`config.mk`:
```
export PLATFORM = ihp-sg13g2
export DESIGN_NAME = uart_rx_word
export DESIGN_NICKNAME = d
export VERILOG_FILES = /design/src/rtl/uart_pkg.sv /design/src/rtl/uart_rx_core.sv /design/src/rtl/uart_rx_word.sv
export SDC_FILE = /design/constraint.sdc
export NUM_CORES = 1
export LEC_CHECK = 0
export ABC_CLOCK_PERIOD_IN_PS = 2600
export BUFFER_PORTS_ARGS = -buffer_cell sg13g2_buf_2
export CORE_ASPECT_RATIO = 1.5
export CORE_MARGIN = 18
export CORE_UTILIZATION = 55
export CTS_BUF_LIST = sg13g2_buf_16
export DETAILED_ROUTE_END_ITERATION = 8
export GPL_ROUTABILITY_DRIVEN = 1
export PLACE_DENSITY_LB_ADDON = 0.12
export REMOVE_ABC_BUFFERS = 1
export SETUP_SLACK_MARGIN = 0.05
export SYNTH_ARGS = -nofsm -noshare
export SYNTH_HDL_FRONTEND = slang
export SYNTH_SLANG_ARGS = --single-unit
export TNS_END_PERCENT = 1
```
`constraint.sdc`:
```
create_clock -name clk -period 2.6 [get_ports clk]
set_clock_uncertainty 0.1 [all_clocks]
set_input_delay 0.39 -clock clk [delete_from_list [all_inputs] [get_ports clk]]
set_output_delay 0.39 -clock clk [all_outputs]
set_load 0.03 [all_outputs]
```
`src/rtl/uart_pkg.sv`:
```
// Shared definitions for the UART receive path.
//   - parity mode constants used by the PARITY parameter
//   - receive FSM state encoding
//   - div_calc: clocks per bit for a given clock frequency and baud rate
package uart_pkg;

  localparam int PARITY_NONE = 0;
  localparam int PARITY_ODD  = 1;
  localparam int PARITY_EVEN = 2;

  // The ST_ prefix keeps the state names clear of the PARITY module parameter.
  typedef enum logic [2:0] {
    ST_IDLE,
    ST_START,
    ST_DATA,
    ST_PARITY,
    ST_STOP
  } rx_state_e;

  function automatic int div_calc(input int clk_freq, input int baud);
    return clk_freq / baud;
  endfunction

endpackage

```
`src/rtl/uart_rx_core.sv`:
```
// UART byte receiver: 2-FF input synchroniser, bit timing and receive FSM.
// Ports:
//   clk, rst      - system clock, synchronous active-high reset
//   uart_rxd      - asynchronous serial input, idle high
//   rx_byte       - received byte, meaningful in the cycle byte_done is high
//   byte_done     - one-cycle strobe: good byte completed (mid-stop sample)
//   frame_err     - one-cycle strobe: stop bit sampled low
//   parity_err    - one-cycle strobe: parity mismatch on the finished frame
//   idle          - FSM is in IDLE (no frame in progress)
// All strobes are combinational and coincide with the mid-stop sample cycle.
module uart_rx_core
  import uart_pkg::*;
#(
  parameter int CLK_FREQ = 50_000_000,
  parameter int BAUD     = 115200,
  parameter int PARITY   = 0
) (
  input  logic       clk,
  input  logic       rst,
  input  logic       uart_rxd,
  output logic [7:0] rx_byte,
  output logic       byte_done,
  output logic       frame_err,
  output logic       parity_err,
  output logic       idle
);

  localparam int          DIV     = div_calc(CLK_FREQ, BAUD);
  localparam logic [15:0] HALF_M1 = 16'(DIV / 2 - 1);
  localparam logic [15:0] FULL_M1 = 16'(DIV - 1);
  // Data XOR parity bit must equal this for a good frame.
  localparam logic        PAR_TARGET = (PARITY == PARITY_ODD);

  logic        sync1_reg, sync2_reg;
  logic        rxd_s;
  rx_state_e   state_reg, state_next;
  logic [15:0] cnt_reg, cnt_next;
  logic [2:0]  bit_reg, bit_next;
  logic [7:0]  shift_reg, shift_next;
  logic        par_err_reg, par_err_next;

  assign rxd_s = sync2_reg;

  always_ff @(posedge clk) begin
    if (rst) begin
      sync1_reg   <= 1'b1;
      sync2_reg   <= 1'b1;
      state_reg   <= ST_IDLE;
      cnt_reg     <= '0;
      bit_reg     <= '0;
      shift_reg   <= '0;
      par_err_reg <= 1'b0;
    end else begin
      sync1_reg   <= uart_rxd;
      sync2_reg   <= sync1_reg;
      state_reg   <= state_next;
      cnt_reg     <= cnt_next;
      bit_reg     <= bit_next;
      shift_reg   <= shift_next;
      par_err_reg <= par_err_next;
    end
  end

  always_comb begin
    state_next   = state_reg;
    cnt_next     = cnt_reg;
    bit_next     = bit_reg;
    shift_next   = shift_reg;
    par_err_next = par_err_reg;
    byte_done    = 1'b0;
    frame_err    = 1'b0;
    parity_err   = 1'b0;
    case (state_reg)
      ST_IDLE: begin
        if (!rxd_s) begin
          state_next = ST_START;
          cnt_next   = '0;
          bit_next   = '0;
        end
      end
      ST_START: begin
        // Half a bit in: a line that is high again was a glitch.
        if (cnt_reg == HALF_M1) begin
          cnt_next = '0;
          if (!rxd_s) begin
            state_next   = ST_DATA;
            par_err_next = 1'b0;
          end else begin
            state_next = ST_IDLE;
          end
        end else begin
          cnt_next = cnt_reg + 16'd1;
        end
      end
      ST_DATA: begin
        if (cnt_reg == FULL_M1) begin
          cnt_next   = '0;
          shift_next = {rxd_s, shift_reg[7:1]};  // LSB arrives first
          if (bit_reg == 3'd7) begin
            state_next = (PARITY != PARITY_NONE) ? ST_PARITY : ST_STOP;
          end else begin
            bit_next = bit_reg + 3'd1;
          end
        end else begin
          cnt_next = cnt_reg + 16'd1;
        end
      end
      ST_PARITY: begin
        if (cnt_reg == FULL_M1) begin
          cnt_next     = '0;
          state_next   = ST_STOP;
          par_err_next = ((^shift_reg) ^ rxd_s) != PAR_TARGET;
        end else begin
          cnt_next = cnt_reg + 16'd1;
        end
      end
      ST_STOP: begin
        // Leave right after the mid-stop sample so a following start bit
        // that begins at the end of this stop bit is not missed.
        if (cnt_reg == FULL_M1) begin
          cnt_next   = '0;
          state_next = ST_IDLE;
          frame_err  = !rxd_s;
          parity_err = par_err_reg;
          byte_done  = rxd_s && !par_err_reg;
        end else begin
          cnt_next = cnt_reg + 16'd1;
        end
      end
      default: state_next = ST_IDLE;
    endcase
  end

  assign rx_byte = shift_reg;
  assign idle    = (state_reg == ST_IDLE);

endmodule

```
`src/rtl/uart_rx_word.sv`:
```
// UART receiver with word assembler and valid/ready output.
// Ports:
//   clk, rst       - system clock, synchronous active-high reset
//   uart_rxd       - asynchronous serial input, idle high
//   word_data      - assembled WORD_BYTES*8-bit word, stable while word_valid
//   word_valid     - word available in the output slot
//   word_ready     - consumer accepts when word_valid && word_ready
//   frame_err      - one-cycle pulse: stop bit sampled low
//   parity_err     - one-cycle pulse: parity mismatch
//   overrun        - one-cycle pulse: completed word dropped (slot still full)
//   timeout_abort  - one-cycle pulse: partial word discarded after idle time
// Any errored byte drops the partial word so assembly resyncs on the next byte.
module uart_rx_word
  import uart_pkg::*;
#(
  parameter int CLK_FREQ     = 50_000_000,
  parameter int BAUD         = 115200,
  parameter int WORD_BYTES   = 8,
  parameter int PARITY       = 0,
  parameter int MSB_FIRST    = 0,
  parameter int TIMEOUT_BITS = 20
) (
  input  logic                    clk,
  input  logic                    rst,
  input  logic                    uart_rxd,
  output logic [WORD_BYTES*8-1:0] word_data,
  output logic                    word_valid,
  input  logic                    word_ready,
  output logic                    frame_err,
  output logic                    parity_err,
  output logic                    overrun,
  output logic                    timeout_abort
);

  localparam int DIV    = div_calc(CLK_FREQ, BAUD);
  localparam int TO_CYC = TIMEOUT_BITS * DIV;

  logic [7:0] rx_byte;
  logic       rx_byte_done, rx_frame_err, rx_parity_err, rx_idle;

  uart_rx_core #(
    .CLK_FREQ (CLK_FREQ),
    .BAUD     (BAUD),
    .PARITY   (PARITY)
  ) u_core (
    .clk        (clk),
    .rst        (rst),
    .uart_rxd   (uart_rxd),
    .rx_byte    (rx_byte),
    .byte_done  (rx_byte_done),
    .frame_err  (rx_frame_err),
    .parity_err (rx_parity_err),
    .idle       (rx_idle)
  );

  logic [4:0]              count_reg, count_next;
  logic [4:0]              slot_idx;
  logic [31:0]             idle_cnt_reg, idle_cnt_next;
  logic                    timeout_hit;
  logic                    word_complete;
  logic [WORD_BYTES*8-1:0] word_assembled;
  logic [WORD_BYTES*8-1:0] word_data_reg, word_data_next;
  logic                    word_valid_reg, word_valid_next;
  logic                    overrun_reg, overrun_next;
  logic                    timeout_reg, timeout_next;
  logic                    frame_err_reg, parity_err_reg;

  always_comb begin
    slot_idx = count_reg;
    if (MSB_FIRST != 0) slot_idx = 5'(WORD_BYTES - 1) - count_reg;
  end

  // Byte slots. word_assembled already includes the byte arriving this
  // cycle so the final byte can go straight into the output slot.
  genvar gi;
  generate
    for (gi = 0; gi < WORD_BYTES; gi++) begin : g_slot
      logic [7:0] slot_reg;
      logic       hit;
      assign hit = rx_byte_done && (slot_idx == 5'(gi));
      assign word_assembled[gi*8 +: 8] = hit ? rx_byte : slot_reg;
      always_ff @(posedge clk) begin
        if (rst)      slot_reg <= '0;
        else if (hit) slot_reg <= rx_byte;
      end
    end
  endgenerate

  assign word_complete = rx_byte_done && (count_reg == 5'(WORD_BYTES - 1));
  assign timeout_hit   = rx_idle && (count_reg != 5'd0) &&
                         (idle_cnt_reg == 32'(TO_CYC - 1));

  always_comb begin
    count_next      = count_reg;
    word_data_next  = word_data_reg;
    word_valid_next = word_valid_reg;
    overrun_next    = 1'b0;
    timeout_next    = 1'b0;
    idle_cnt_next   = '0;

    if (word_valid_reg && word_ready) word_valid_next = 1'b0;

    if (rx_frame_err || rx_parity_err) begin
      count_next = '0;
    end else if (word_complete) begin
      count_next = '0;
      // Accept when the slot is free or is being drained this same cycle.
      if (!word_valid_reg || word_ready) begin
        word_data_next  = word_assembled;
        word_valid_next = 1'b1;
      end else begin
        overrun_next = 1'b1;
      end
    end else if (rx_byte_done) begin
      count_next = count_reg + 5'd1;
    end else if (timeout_hit) begin
      count_next   = '0;
      timeout_next = 1'b1;
    end

    // Idle timer only runs between bytes of a partial word.
    if (rx_idle && (count_reg != 5'd0) && !timeout_hit)
      idle_cnt_next = idle_cnt_reg + 32'd1;
  end

  always_ff @(posedge clk) begin
    if (rst) begin
      count_reg      <= '0;
      idle_cnt_reg   <= '0;
      word_data_reg  <= '0;
      word_valid_reg <= 1'b0;
      overrun_reg    <= 1'b0;
      timeout_reg    <= 1'b0;
      frame_err_reg  <= 1'b0;
      parity_err_reg <= 1'b0;
    end else begin
      count_reg      <= count_next;
      idle_cnt_reg   <= idle_cnt_next;
      word_data_reg  <= word_data_next;
      word_valid_reg <= word_valid_next;
      overrun_reg    <= overrun_next;
      timeout_reg    <= timeout_next;
      frame_err_reg  <= rx_frame_err;
      parity_err_reg <= rx_parity_err;
    end
  end

  assign word_data     = word_data_reg;
  assign word_valid    = word_valid_reg;
  assign overrun       = overrun_reg;
  assign timeout_abort = timeout_reg;
  assign frame_err     = frame_err_reg;
  assign parity_err    = parity_err_reg;

endmodule

```
### Yosys cells after proc, flatten, opt, wreduce, memory -nomap -nowiden

Index checks and enable logic that the tools add are counted.

* bits of input ports: 4
* output and inout port bits: 69
* flip-flop bits (word level): 203
* word-level logic and storage cells: 134

* equal/unequal tests: 23
* reduce and logical (&&, ||, !) cells: 38
* bitwise logic cells: 4
* $add $sub $neg: 4
* muxes and demuxes: 42

Operator list (number)
* $mux W8: 8
* $mux W16: 3
* $pmux W16 S3: 1
* $add A32 B1 Y32 const B: 1
* $eq A32 B14 Y1 const B: 1
* $mux W3: 9
* $eq A5 B3 Y1 const B: 4
* $add A16 B1 Y16 const B: 1
* $eq A16 B8 Y1 const B: 1
* $eq A16 B9 Y1 const B: 1
* $mux W1: 15
* $pmux W3 S5: 1
* $logic_and A1 B1 Y1: 13
* $eq A5 B2 Y1 const B: 2
* $mux W5: 2
* $ne A2 B1 Y1 const B: 5
* $reduce_or A3 Y1: 3
* $reduce_and A4 Y1: 2
* $reduce_xor A8 Y1: 1
* $eq A3 B2 Y1 const B: 2
* $eq A3 B3 Y1 const B: 2
* $ne A2 B2 Y1 const B: 3
* $pmux W3 S2: 1
* $reduce_and A6 Y1: 1
* 19 further kinds: 28

### Longest topological paths before layout

Gate-level depths: netlist (run 1).

* word-level depth: 7
* gate-level depth with buffers: 11
* gate-level depth less buffers: 6

### Modules after synthesis

From an unflattened synthesis (run 1), not the netlist that was laid out.

* cell total of the unflattened synthesis: 934
* area total of the unflattened synthesis: 17111.6 µm²

By module, submodules not included
* uart_rx_word: sequential area each 7936.2 µm², area each 13535.4 µm², cells each 712, times used 1
* uart_rx_core: sequential area each 1616.6 µm², area each 3576.1 µm², cells each 222, times used 1

### Worst setup path after synthesis (run 1)

OpenSTA, ideal clock, no wires.

* path type: register to register
* from: register u_core.cnt_reg[10]
* to: register word_data_reg[10] (netlist: word_data[10])
* path slack: 985 ps
* data arrival time: 1387 ps
* setup time: 128 ps
* buffers on the path: 3
* required time: 2372 ps
* period minus slack after synthesis: 1615 ps
* stages on the path, launching flop included: 10
* path through: dfrbpq_1 -> nor4_2 -> nand4_1 -> nor4_2 -> buf_8 -> and4_2 -> buf_16 -> buf_16 -> nand2_2 -> a21oi_2

* cells in the longest elaborated chain, start to end: 6
* elaborated cells between the ends (all ways): 13
* classes of those cells: 1 x eq/ne; 7 x mux; 1 x bitwise; 4 x reduce/logical

RTL lines
* start: declaration: line uart_rx_core.sv:37 `logic [15:0] cnt_reg, cnt_next;`
* start signal: assignment: line uart_rx_core.sv:57 `cnt_reg <= cnt_next;`
* $eq A16 B9 Y1 (*): line uart_rx_core.sv:120 `if (cnt_reg == FULL_M1) begin`
* $mux W1: line uart_rx_core.sv:120
* $mux W1: line uart_rx_core.sv:73 `case (state_reg)`
* $logic_or A1 B1 Y1: line uart_rx_word.sv:103 `if (rx_frame_err || rx_parity_err) begin`
* $not A1 Y1 (no line)
* $reduce_and A3 Y1 (no line)
* end signal: assignment: line uart_rx_word.sv:139 `word_data_reg <= word_data_next;`
* end: declaration: line uart_rx_word.sv:62 `logic [WORD_BYTES*8-1:0] word_data_reg, word_data_next;`

Every way passes the cells marked *; elsewhere a longest branch is shown, timed or not.
A chain may end at the register's enable or synchronous reset.

### Final worst setup path (run 1)

* from: register u_core.cnt_reg[10]
* to: register word_data_reg[30] (netlist: word_data[30])

Same word-level chain as after synthesis.

==> flow_metrics.env, run 1 <==
export IMPL_status="finished with violations"
export IMPL_violations="max-fanout violations"
export IMPL_area_growth_syn_to_layout_pct=19.3
export IMPL_drt_metal2_wl_mm=17.4
export IMPL_critPathBufInv=3
export IMPL_cts_tree="built"
export IMPL_largest_reg_flops=64
export IMPL_dpl_hpwl_mm=21.8
export IMPL_fmax_ghz=0.461
export IMPL_ant_nets=0
export IMPL_vdd_drop_max_uv=18600
export IMPL_min_period_ns=2.17
export IMPL_worst_r2r_endpoint="word_data[30]"
export IMPL_yosysWarnings=1
export IMPL_drtPass1Iterations=6
export IMPL_final_util_pct=67.1
export IMPL_pre_cts_slack_ns=0.435
export IMPL_setup_viol=0
export IMPL_cts_setup_buffers=0
export IMPL_p_leak_nw=798
export IMPL_whs_path_depth=2
export IMPL_initial_utilization_pct=56.2
export IMPL_die_w_um=185
export IMPL_synth_compound_area_share_pct=10.1
export IMPL_num_antenna_cells=0
export IMPL_fin_area_mm2=0.0218
export IMPL_vias=7290
export IMPL_path_clk_slew_ns=0.02
export IMPL_synth_distinct_cells=36
export IMPL_wl_per_cell_um=22.2
export IMPL_syn_inst=1035
export IMPL_dieArea_mm2=0.0479
export IMPL_syn_area_mm2=0.0183
export IMPL_drive_above_1_share_pct=19.2
export IMPL_max_slew_worst_pin_slew_ns=0.468
export IMPL_groute_usage_overall_pct=8.37
export IMPL_crit_required_ns=2.66
export IMPL_cts_sinks=195
export IMPL_synth_comb_area_leader="simple AND/OR/NAND/NOR gates"
export IMPL_layout_nets=1339
export IMPL_dr_wl_metal4_um=718
export IMPL_finalHoldViolCount=0
export IMPL_grt_pass1_wl_mm=47.1
export IMPL_gp_congestion=0.456
export IMPL_rsz0062_at_grt="false"
export IMPL_crit_slowest_cell="and4_2"
export IMPL_postLayoutSetupSlackWorst_ns=0.430
export IMPL_rrSetupSlack_ns=0.43
export IMPL_nWellTaps=0
export IMPL_hold_start="uart_rxd"
export IMPL_power_density_mw_per_mm2=366
export IMPL_drv_fanout=1
export IMPL_fin_setup_tns_ns=0
export IMPL_grt_ovfl_total=0
export IMPL_vias_per_cell=5.46
export IMPL_root_buffer="buf_16"
export IMPL_grt_max_degree=17
export IMPL_pin_count=73
export IMPL_cp_arrival_ns=2.23
export IMPL_cp_end_kind="flop"
export IMPL_std_cell_rows=58
export IMPL_grt_pass1_vias=7436
export IMPL_ctsHoldBuffers=0
export IMPL_clockBufferDepth=3
export IMPL_dpl_cell_area_mm2=0.0196
export IMPL_clk_latency_ns=0.29
export IMPL_max_stage_delay_ns=0.31
export IMPL_drcViolationCount=0
export IMPL_fin_crit_sh_pct=83.5
export IMPL_crit_chain="nor4_2 > nand4_1 > nor4_2 > buf_1 > and4_2 > buf_4 > buf_2 > nand2_2 > a21oi_2"
export IMPL_synth_seq_cells=195
export IMPL_cp_max_fo=8
export IMPL_antenna_found_initial=0
export IMPL_crit_top_cell="nor4_2"
export IMPL_final_max_slew_viol_count=0
export IMPL_critPathKind="flop to flop"
export IMPL_synth_simple_area_share_pct=23.0
export IMPL_hold_class="primary input to flop"
export IMPL_worst_path_dominant_cell_family="simple AND/OR/NAND/NOR gates"
export IMPL_synthXorXnorAreaFrac_pct=4.29
export IMPL_synth_mux_area_fraction_pct=2.58
export IMPL_finalWirelength_mm=29.6
export IMPL_die_h_um=259
export IMPL_r2r_start="u_core.cnt_reg[10]"
export IMPL_initialDrtViolationCount=371
export IMPL_startpoint_type="flop"
export IMPL_slew_headroom_pct=81.4
export IMPL_htreeDepth=5
export IMPL_wl_metal3_mm=11.5
export IMPL_ctsResizeCount=0
export IMPL_holdPathEnd="u_core.sync1_reg"
export IMPL_rr_worst_depth=9
export IMPL_cap_violations=0
export IMPL_port_buffer_count=72
export IMPL_fp_coreArea_mm2=0.0325
export IMPL_yosysSeqAreaShare_pct=52.3
export IMPL_cts_buffers=49
export IMPL_syn_avg_cell_area_um2=17.7
cells by family after synthesis:
kind of cell | Yosys count
AO/OA/AOI/OAI | 167
XOR/XNOR | 54
flip-flops | 195
buffers and inverters | 104
AND/OR/NAND/NOR | 488
multiplexers | 26
other | 1
area by class of cell:
cell class	count	area (um2)
fill	1588	10700
clock inverter	3	16.3
sequential	195	9550
inverter	14	76.2
multi-input combinational	735	7320
timing repair buffer	145	1200
tie	195	1420
clock buffer	49	2220
worst reg2reg max path, stage delays in order (launching register included):
cell and delay [ns]:
dfrbpq_1 0.22, nor4_2 0.18, nand4_1 0.28, nor4_2 0.26, buf_1 0.21, and4_2 0.31, buf_4 0.17, buf_2 0.17
nand2_2 0.08, a21oi_2 0.07
cell usage in the layout, fill, tap and decap left out, types with 2 or more instances in the layout:
| master | netlist | final |
|---|---|---|
| nor4_2 | 5 | 5 |
| and2_1 | 17 | 17 |
| xor2_1 | 21 | 21 |
| nand2_1 | 225 | 225 |
| dfrbpq_1 | 195 | 195 |
| inv_1 | 14 | 17 |
| mux2_1 | 26 | 26 |
| buf_1 | 49 | 68 |
| tiehi | 1 | 195 |
| or2_1 | 7 | 7 |
| a21oi_2 | 60 | 60 |
| and3_1 | 13 | 13 |
| o21ai_1 | 18 | 18 |
| xnor2_1 | 33 | 33 |
| nor2_1 | 72 | 72 |
| nand2_2 | 61 | 61 |
| buf_2 | 7 | 75 |
| nor3_1 | 12 | 12 |
| nand2b_1 | 6 | 6 |
| a21oi_1 | 86 | 86 |
| nand4_1 | 17 | 17 |
| nor4_1 | 8 | 8 |
| nor2_2 | 3 | 3 |
| buf_4 | 8 | 2 |
| or3_1 | 4 | 4 |
| nor2b_1 | 9 | 9 |
| nand3_1 | 22 | 22 |
| buf_16 | 8 | 49 |
| and4_1 | 4 | 4 |
layer usage:
layer   GRT usage [%]  up-vias  part of all wire (%)
Metal1              -     3952                     -
Metal2           23.0     3215                    59
Metal3           11.6      121                    39
Metal4              0        2                   2.4
Metal5              0        -                 0.064
report_power, final:
part / switching [mW] / internal, mW
combinational: 0.0812 / 0.0181
sequential: 0.00176 / 4.07
clock: 1.07 / 2.73
total: 1.16 / 6.82
worst max path at each step:
stage                       start            end  slack (ns)  cells after the start
2_1_floorplan  u_core.cnt_reg[10]   word_data[0]       -0.46                      6
3_3_place_gp   u_core.cnt_reg[10]  word_data[31]        0.48                      9
3_5_place_dp   u_core.cnt_reg[10]  word_data[24]        0.44                      9
4_1_cts        u_core.cnt_reg[10]  word_data[30]        0.43                      9
5_1_grt        u_core.cnt_reg[10]  word_data[26]        0.34                      9
6_report       u_core.cnt_reg[10]  word_data[30]        0.43                      9
stage by stage:
stage	total power [mW]	hold slack (ns)	instances
detailed placement	4.20	0.170	1284
global route	8.15	0.166	1336
global placement	4.20	0.170	1284
floorplan	4.15	0.162	1139
finish	7.98	0.173	1336
CTS	8.00	0.146	1336
synth_stat cells:
cell type	instances	area, um2
and3_1	13	165
or3_1	4	50.8
xnor2_1	33	479
o21ai_1	18	163
nor3_1	12	109
inv_1	14	76.2
mux2_1	26	472
dfrbpq_1	195	9550
buf_1	49	356
or2_2	1	10.9
xor2_1	21	305
buf_16	8	363
nand4_1	17	185
a22oi_1	1	10.8
buf_2	7	63.5
a221oi_1	1	14.5
nand3b_1	1	12.7
tiehi	1	7.26
and4_2	1	16.3
buf_8	18	425
and4_1	4	58.1
a21o_1	1	12.7
or2_1	7	63.5
a21oi_2	60	871
and2_1	17	154
nor2_2	3	32.7
nand2_1	225	1630
nor2_1	72	523
nor2b_1	9	81.6
nor4_1	8	87.1
nor4_2	5	109
nand2_2	61	664
nand3_1	22	200
buf_4	8	116
nand2b_1	6	54.4
a21oi_1	86	780
No activity file was read; power rests on OpenSTA's default activity.
==> inputs of run 2 (changes only) <==
--- a/config.mk
+++ b/config.mk
@@ -5,11 +5,11 @@
 export SDC_FILE = /design/constraint.sdc
 export NUM_CORES = 1
 export LEC_CHECK = 0
-export ABC_CLOCK_PERIOD_IN_PS = 2600
+export ABC_CLOCK_PERIOD_IN_PS = 1850
 export BUFFER_PORTS_ARGS = -buffer_cell sg13g2_buf_2
 export CORE_ASPECT_RATIO = 1.5
 export CORE_MARGIN = 18
-export CORE_UTILIZATION = 55
+export CORE_UTILIZATION = 54
 export CTS_BUF_LIST = sg13g2_buf_16
 export DETAILED_ROUTE_END_ITERATION = 8
 export GPL_ROUTABILITY_DRIVEN = 1
==> constraint.sdc (replaced) <==
create_clock -name clk -period 1.85 [get_ports clk]
set_clock_uncertainty 0.1 [all_clocks]
set_input_delay 0.2775 -clock clk [delete_from_list [all_inputs] [get_ports clk]]
set_output_delay 0.2775 -clock clk [all_outputs]
set_load 0.03 [all_outputs]
==> run 2 against run 1 <==
  * Critical path type unchanged
  * Non-clock buffer count rose by 29
  * The run still ends with max-fanout violations unresolved
  * Largest cell class unchanged
  * Highest routed layer is now Metal4
  * Combinational power rose by 47%
  * Register-to-register slack got worse by 0.30 ns
==> flow_metrics.env, run 2 (synthesis results as in run 1) <==
export IMPL_p_leak_nw=830
export IMPL_cap_violations=0
export IMPL_crit_top_cell="nor4_2"
export IMPL_mostFrequentLayoutCell="nand2_1"
export IMPL_max_slew_worst_pin_slew_ns=0.387
export IMPL_vias=7369
export IMPL_multi_input_area_mm2=0.00732
export IMPL_violations="max-fanout violations"
export IMPL_grt_ovfl_total=0
export IMPL_root_buffer="buf_16"
export IMPL_grt_pass1_vias=7522
export IMPL_crit_slowest_cell="and4_2"
export IMPL_num_antenna_cells=0
export IMPL_setup_worst_path_start="u_core.cnt_reg[9]"
export IMPL_largest_reg_flops=64
export IMPL_vdd_drop_max_uv=12700
export IMPL_crit_end="word_data[23]"
export IMPL_cts_tree="built"
export IMPL_dpl_cell_area_mm2=0.0199
export IMPL_critPathKind="flop to flop"
export IMPL_std_cell_rows=59
export IMPL_pin_count=73
export IMPL_drv_fanout=1
export IMPL_finalWirelength_mm=29.8
export IMPL_n_fill_cell=1665
export IMPL_cts_buffers=49
export IMPL_die_h_um=261
export IMPL_clk_latency_ns=0.29
export IMPL_setup_viol=0
export IMPL_cp_max_fo=8
export IMPL_crit_required_ns=1.91
export IMPL_drtPass1Iterations=4
export IMPL_vias_per_cell=5.40
export IMPL_cp_arrival_ns=1.78
export IMPL_fin_setup_tns_ns=0
export IMPL_groute_usage_overall_pct=8.36
export IMPL_hold_class="primary input to flop"
export IMPL_wl_per_cell_um=21.8
export IMPL_final_util_pct=66.3
export IMPL_htreeDepth=5
export IMPL_dieArea_mm2=0.0487
export IMPL_fp_coreArea_mm2=0.0334
export IMPL_path_depth=9
export IMPL_regArea_mm2=0.00955
export IMPL_drive_above_1_share_pct=20.0
export IMPL_layout_nets=1368
export IMPL_cp_end_kind="flop"
export IMPL_cts_sinks=195
export IMPL_fmax_ghz=0.581
export IMPL_r2r_start="u_core.cnt_reg[9]"
export IMPL_crit_chain="nor4_2 > nand4_1 > buf_1 > nor4_2 > and4_2 > buf_8 > buf_2 > nand2_2 > a21oi_2"
export IMPL_antenna_found_initial=0
export IMPL_final_cell_mix="225 x nand2_1, 195 x dfrbpq_1, 195 x tiehi"
export IMPL_fin_cells=1365
export IMPL_die_w_um=186
export IMPL_worst_r2r_endpoint="word_data[23]"
export IMPL_area_growth_syn_to_layout_pct=21.2
export IMPL_dpl_hpwl_mm=22.3
export IMPL_final_max_slew_viol_count=0
export IMPL_fin_crit_sh_pct=93.1
export IMPL_initialDrtViolationCount=419
export IMPL_nWellTaps=0
export IMPL_worst_path_dominant_cell_family="simple AND/OR/NAND/NOR gates"
export IMPL_max_stage_delay_ns=0.29
export IMPL_port_buffer_count=72
export IMPL_power_density_mw_per_mm2=506
export IMPL_critPathBufInv=3
export IMPL_grt_max_degree=17
export IMPL_min_period_ns=1.72
export IMPL_slew_headroom_pct=84.6
export IMPL_grt_pass1_wl_mm=47.9
export IMPL_fin_area_mm2=0.0222
export IMPL_placed_cells=1312
export IMPL_ant_nets=0
export IMPL_rr_worst_depth=9
export IMPL_clockBufferDepth=3
export IMPL_path_clk_slew_ns=0.02
export IMPL_rsz0062_at_grt="false"
export IMPL_postLayoutSetupSlackWorst_ns=0.129
export IMPL_pre_cts_slack_ns=0.0630
export IMPL_status="finished with violations"
export IMPL_rrSetupSlack_ns=0.13
export IMPL_startpoint_type="flop"
export IMPL_drcViolationCount=0
export IMPL_finalHoldViolCount=0
export IMPL_gp_congestion=0.466
export IMPL_initial_utilization_pct=54.7
## run 2: final cells by class
| type | instances | area share, % |
|---|---|---|
| clock buffers | 49 | 10.0 |
| clock inverters | 3 | 0.0737 |
| inverters | 14 | 0.344 |
| multi-input cells | 735 | 33.0 |
| flip-flops and latches | 195 | 43.1 |
| tie cells | 195 | 6.39 |
| repair buffers | 174 | 7.01 |
## run 2: timing repair
| item | 4_1_cts | 5_1_grt |
|---|---|---|
| resized for setup | 0 | 2 |
| setup buffers | 0 | 1 |
| hold buffers | 0 | 0 |
| endpoints found under the setup margin | 0 | 57 |
## run 2: per-layer routing
metal | routed length, um | GRT usage [%]
Metal4 | 671 | 0
Metal2 | 17700 | 23.2
Metal5 | 0 | 0
Metal3 | 11400 | 11.4
## run 2: how the worst min path moves through the flow
stage | to | start | cells past startpoint | slack [ns]
6_report | u_core.sync1_reg | uart_rxd | 2 | 0.06
5_1_grt | u_core.sync1_reg | uart_rxd | 2 | 0.06
4_1_cts | u_core.sync1_reg | uart_rxd | 2 | 0.04
3_5_place_dp | u_core.rxd_s | u_core.sync1_reg | 1 | 0.17
3_3_place_gp | u_core.rxd_s | u_core.sync1_reg | 1 | 0.17
2_1_floorplan | u_core.bit_reg[2] | u_core.bit_reg[2] | 2 | 0.16
## run 2: power by group
| group | switching [mW] | internal [mW] |
|---|---|---|
| combinational | 0.117 | 0.0294 |
| sequential | 0.00240 | 5.72 |
| clock | 1.49 | 3.84 |
## run 2: metrics by stage
stage	power, mW	hold WS, ns
after floorplan	5.84	0.162
after global placement	5.90	0.172
after detailed placement	5.90	0.171
after CTS	11.2	0.0418
after global routing	11.5	0.0577
final	11.2	0.0639
==> inputs of run 3 (changes only) <==
--- a/config.mk
+++ b/config.mk
@@ -5,11 +5,11 @@
 export SDC_FILE = /design/constraint.sdc
 export NUM_CORES = 1
 export LEC_CHECK = 0
-export ABC_CLOCK_PERIOD_IN_PS = 1850
+export ABC_CLOCK_PERIOD_IN_PS = 2100
 export BUFFER_PORTS_ARGS = -buffer_cell sg13g2_buf_2
 export CORE_ASPECT_RATIO = 1.5
 export CORE_MARGIN = 18
-export CORE_UTILIZATION = 54
+export CORE_UTILIZATION = 55
 export CTS_BUF_LIST = sg13g2_buf_16
 export DETAILED_ROUTE_END_ITERATION = 8
 export GPL_ROUTABILITY_DRIVEN = 1
==> constraint.sdc (replaced) <==
create_clock -name clk -period 2.1 [get_ports clk]
set_clock_uncertainty 0.1 [all_clocks]
set_input_delay 0.315 -clock clk [delete_from_list [all_inputs] [get_ports clk]]
set_output_delay 0.315 -clock clk [all_outputs]
set_load 0.05 [all_outputs]
==> run 3 against run 2 <==
  * The flow still finishes with violations (max-fanout violations)
  * Non-clock buffer count is 23 lower
  * First-iteration DRC count is 16% lower
  * Core utilization is 1.1 points higher
  * Final cell count is 1.7% lower
  * Cell area is 1.0% lower
  * Worst hold slack better by 0.030 ns
  * Wire length hardly changed
  * Die area is 1.5% lower
  * Critical path type unchanged
  * Critical endpoint is now word_data[61]
  * Largest power group unchanged
==> flow_metrics.env, run 3 (synthesis results as in run 1) <==
export IMPL_status="finished with violations"
export IMPL_violations="max-fanout violations"
export IMPL_hold_class="primary input to flop"
export IMPL_fin_setup_tns_ns=0
export IMPL_min_period_ns=1.88
export IMPL_path_clk_slew_ns=0.02
export IMPL_std_cell_rows=58
export IMPL_hold_start="uart_rxd"
export IMPL_holdPathEnd="u_core.sync1_reg"
export IMPL_nWellTaps=0
export IMPL_cts_sinks=195
export IMPL_cts_buffers=49
export IMPL_r2r_start="u_core.cnt_reg[10]"
export IMPL_clk_latency_ns=0.29
export IMPL_num_antenna_cells=0
export IMPL_dpl_hpwl_mm=22.3
export IMPL_vdd_drop_max_uv=13600
export IMPL_cts_tree="built"
export IMPL_cap_violations=0
export IMPL_whs_path_depth=2
export IMPL_worst_r2r_endpoint="word_data[61]"
export IMPL_startpoint_type="flop"
export IMPL_final_max_slew_viol_count=0
export IMPL_htreeDepth=5
export IMPL_drv_fanout=1
export IMPL_drive_above_1_share_pct=19.4
export IMPL_mostFrequentLayoutCell="nand2_1"
export IMPL_rr_worst_depth=8
export IMPL_finalWirelength_mm=29.8
export IMPL_ctsResizeCount=0
export IMPL_crit_required_ns=2.16
export IMPL_groute_usage_overall_pct=8.51
export IMPL_vias_per_cell=5.55
export IMPL_fin_crit_sh_pct=89.4
export IMPL_grt_pass1_vias=7523
export IMPL_layout_nets=1345
export IMPL_cp_arrival_ns=1.94
export IMPL_largest_reg_flops=64
export IMPL_fmax_ghz=0.532
export IMPL_grt_ovfl_total=0
export IMPL_area_growth_syn_to_layout_pct=20.0
export IMPL_cp_max_fo=8
export IMPL_slew_headroom_pct=85.6
export IMPL_fp_coreArea_mm2=0.0325
export IMPL_port_buffer_count=72
export IMPL_pin_count=73
export IMPL_grt_pass1_wl_mm=48.5
export IMPL_placed_cells=1290
export IMPL_wl_per_cell_um=22.2
export IMPL_vias=7454
export IMPL_cts_setup_buffers=0
export IMPL_drtPass1Iterations=4
export IMPL_antenna_found_initial=0
export IMPL_p_leak_nw=792
export IMPL_root_buffer="buf_16"
export IMPL_fin_cells=1342
export IMPL_total_power_mw=9.86
export IMPL_final_cell_mix="225 x nand2_1, 195 x dfrbpq_1, 195 x tiehi"
export IMPL_rsz0062_at_grt="false"
export IMPL_power_density_mw_per_mm2=450
export IMPL_rrSetupSlack_ns=0.22
export IMPL_die_h_um=259
export IMPL_ctsHoldBuffers=0
export IMPL_initialDrtViolationCount=350
export IMPL_drcViolationCount=0
export IMPL_postLayoutSetupSlackWorst_ns=0.222
export IMPL_finalHoldViolCount=0
export IMPL_die_w_um=185
export IMPL_initial_utilization_pct=56.2
export IMPL_critPathKind="flop to flop"
export IMPL_setup_viol=0
export IMPL_cp_end_kind="flop"
export IMPL_grt_max_degree=17
export IMPL_pre_cts_slack_ns=0.215
export IMPL_clockBufferDepth=3
export IMPL_dieArea_mm2=0.0479
export IMPL_ant_nets=0
export IMPL_gp_congestion=0.459
export IMPL_max_slew_worst_pin_slew_ns=0.362
-- run 3: where the power goes --
part / total [mW] / switching, mW / internal, mW
combinational: 0.125 / 0.102 / 0.0230
sequential: 5.04 / 0.00234 / 5.04
clock: 4.69 / 1.31 / 3.38
total: 9.86 / 1.41 / 8.45
-- run 3: worst max-delay path by stage --
stage | end | start | cells after the start | slack, ns
2_1_floorplan | word_data[0] | u_core.cnt_reg[10] | 6 | -0.96
3_3_place_gp | word_data[61] | u_core.cnt_reg[10] | 8 | 0.24
3_5_place_dp | word_data[61] | u_core.cnt_reg[10] | 8 | 0.22
4_1_cts | word_data[61] | u_core.cnt_reg[10] | 8 | 0.22
5_1_grt | word_data[22] | u_core.cnt_reg[10] | 7 | 0.06
6_report | word_data[61] | u_core.cnt_reg[10] | 8 | 0.22
-- run 3: critical path: stages (launching register included) --
cell	delay, ns
dfrbpq_1	0.21
nor4_2	0.17
nand4_1	0.25
nor4_2	0.25
and4_2	0.34
buf_2	0.18
buf_8	0.12
nand2_2	0.05
a21oi_2	0.07
-- run 3: per-stage QoR --
stage / utilization [%] / cell area (um2) / hold slack, ns
after floorplan: - / 18400 / 0.162
after global placement: 60.5 / 19700 / 0.170
after detailed placement: 60.5 / 19700 / 0.172
after CTS: 67.4 / 21900 / 0.0640
after global routing: 67.4 / 21900 / 0.0559
final: 67.4 / 21900 / 0.0938
-- run 3: final cells by class --
type,instances,area [um2]
sequential,195,9550
inverter,14,76.2
timing repair buffer,151,1330
fill,1582,10600
tie,195,1420
clock inverter,3,16.3
multi-input combinational,735,7320
clock buffer,49,2220
-- run 3: layer usage --
metal,wire length [um],share of wire (%),up-vias,GRT usage [%]
Metal5,0,0,-,0
Metal4,742,2.5,0,0.136
Metal3,11500,39,122,11.6
Metal2,17500,59,3351,23.5
Metal1,-,-,3981,-
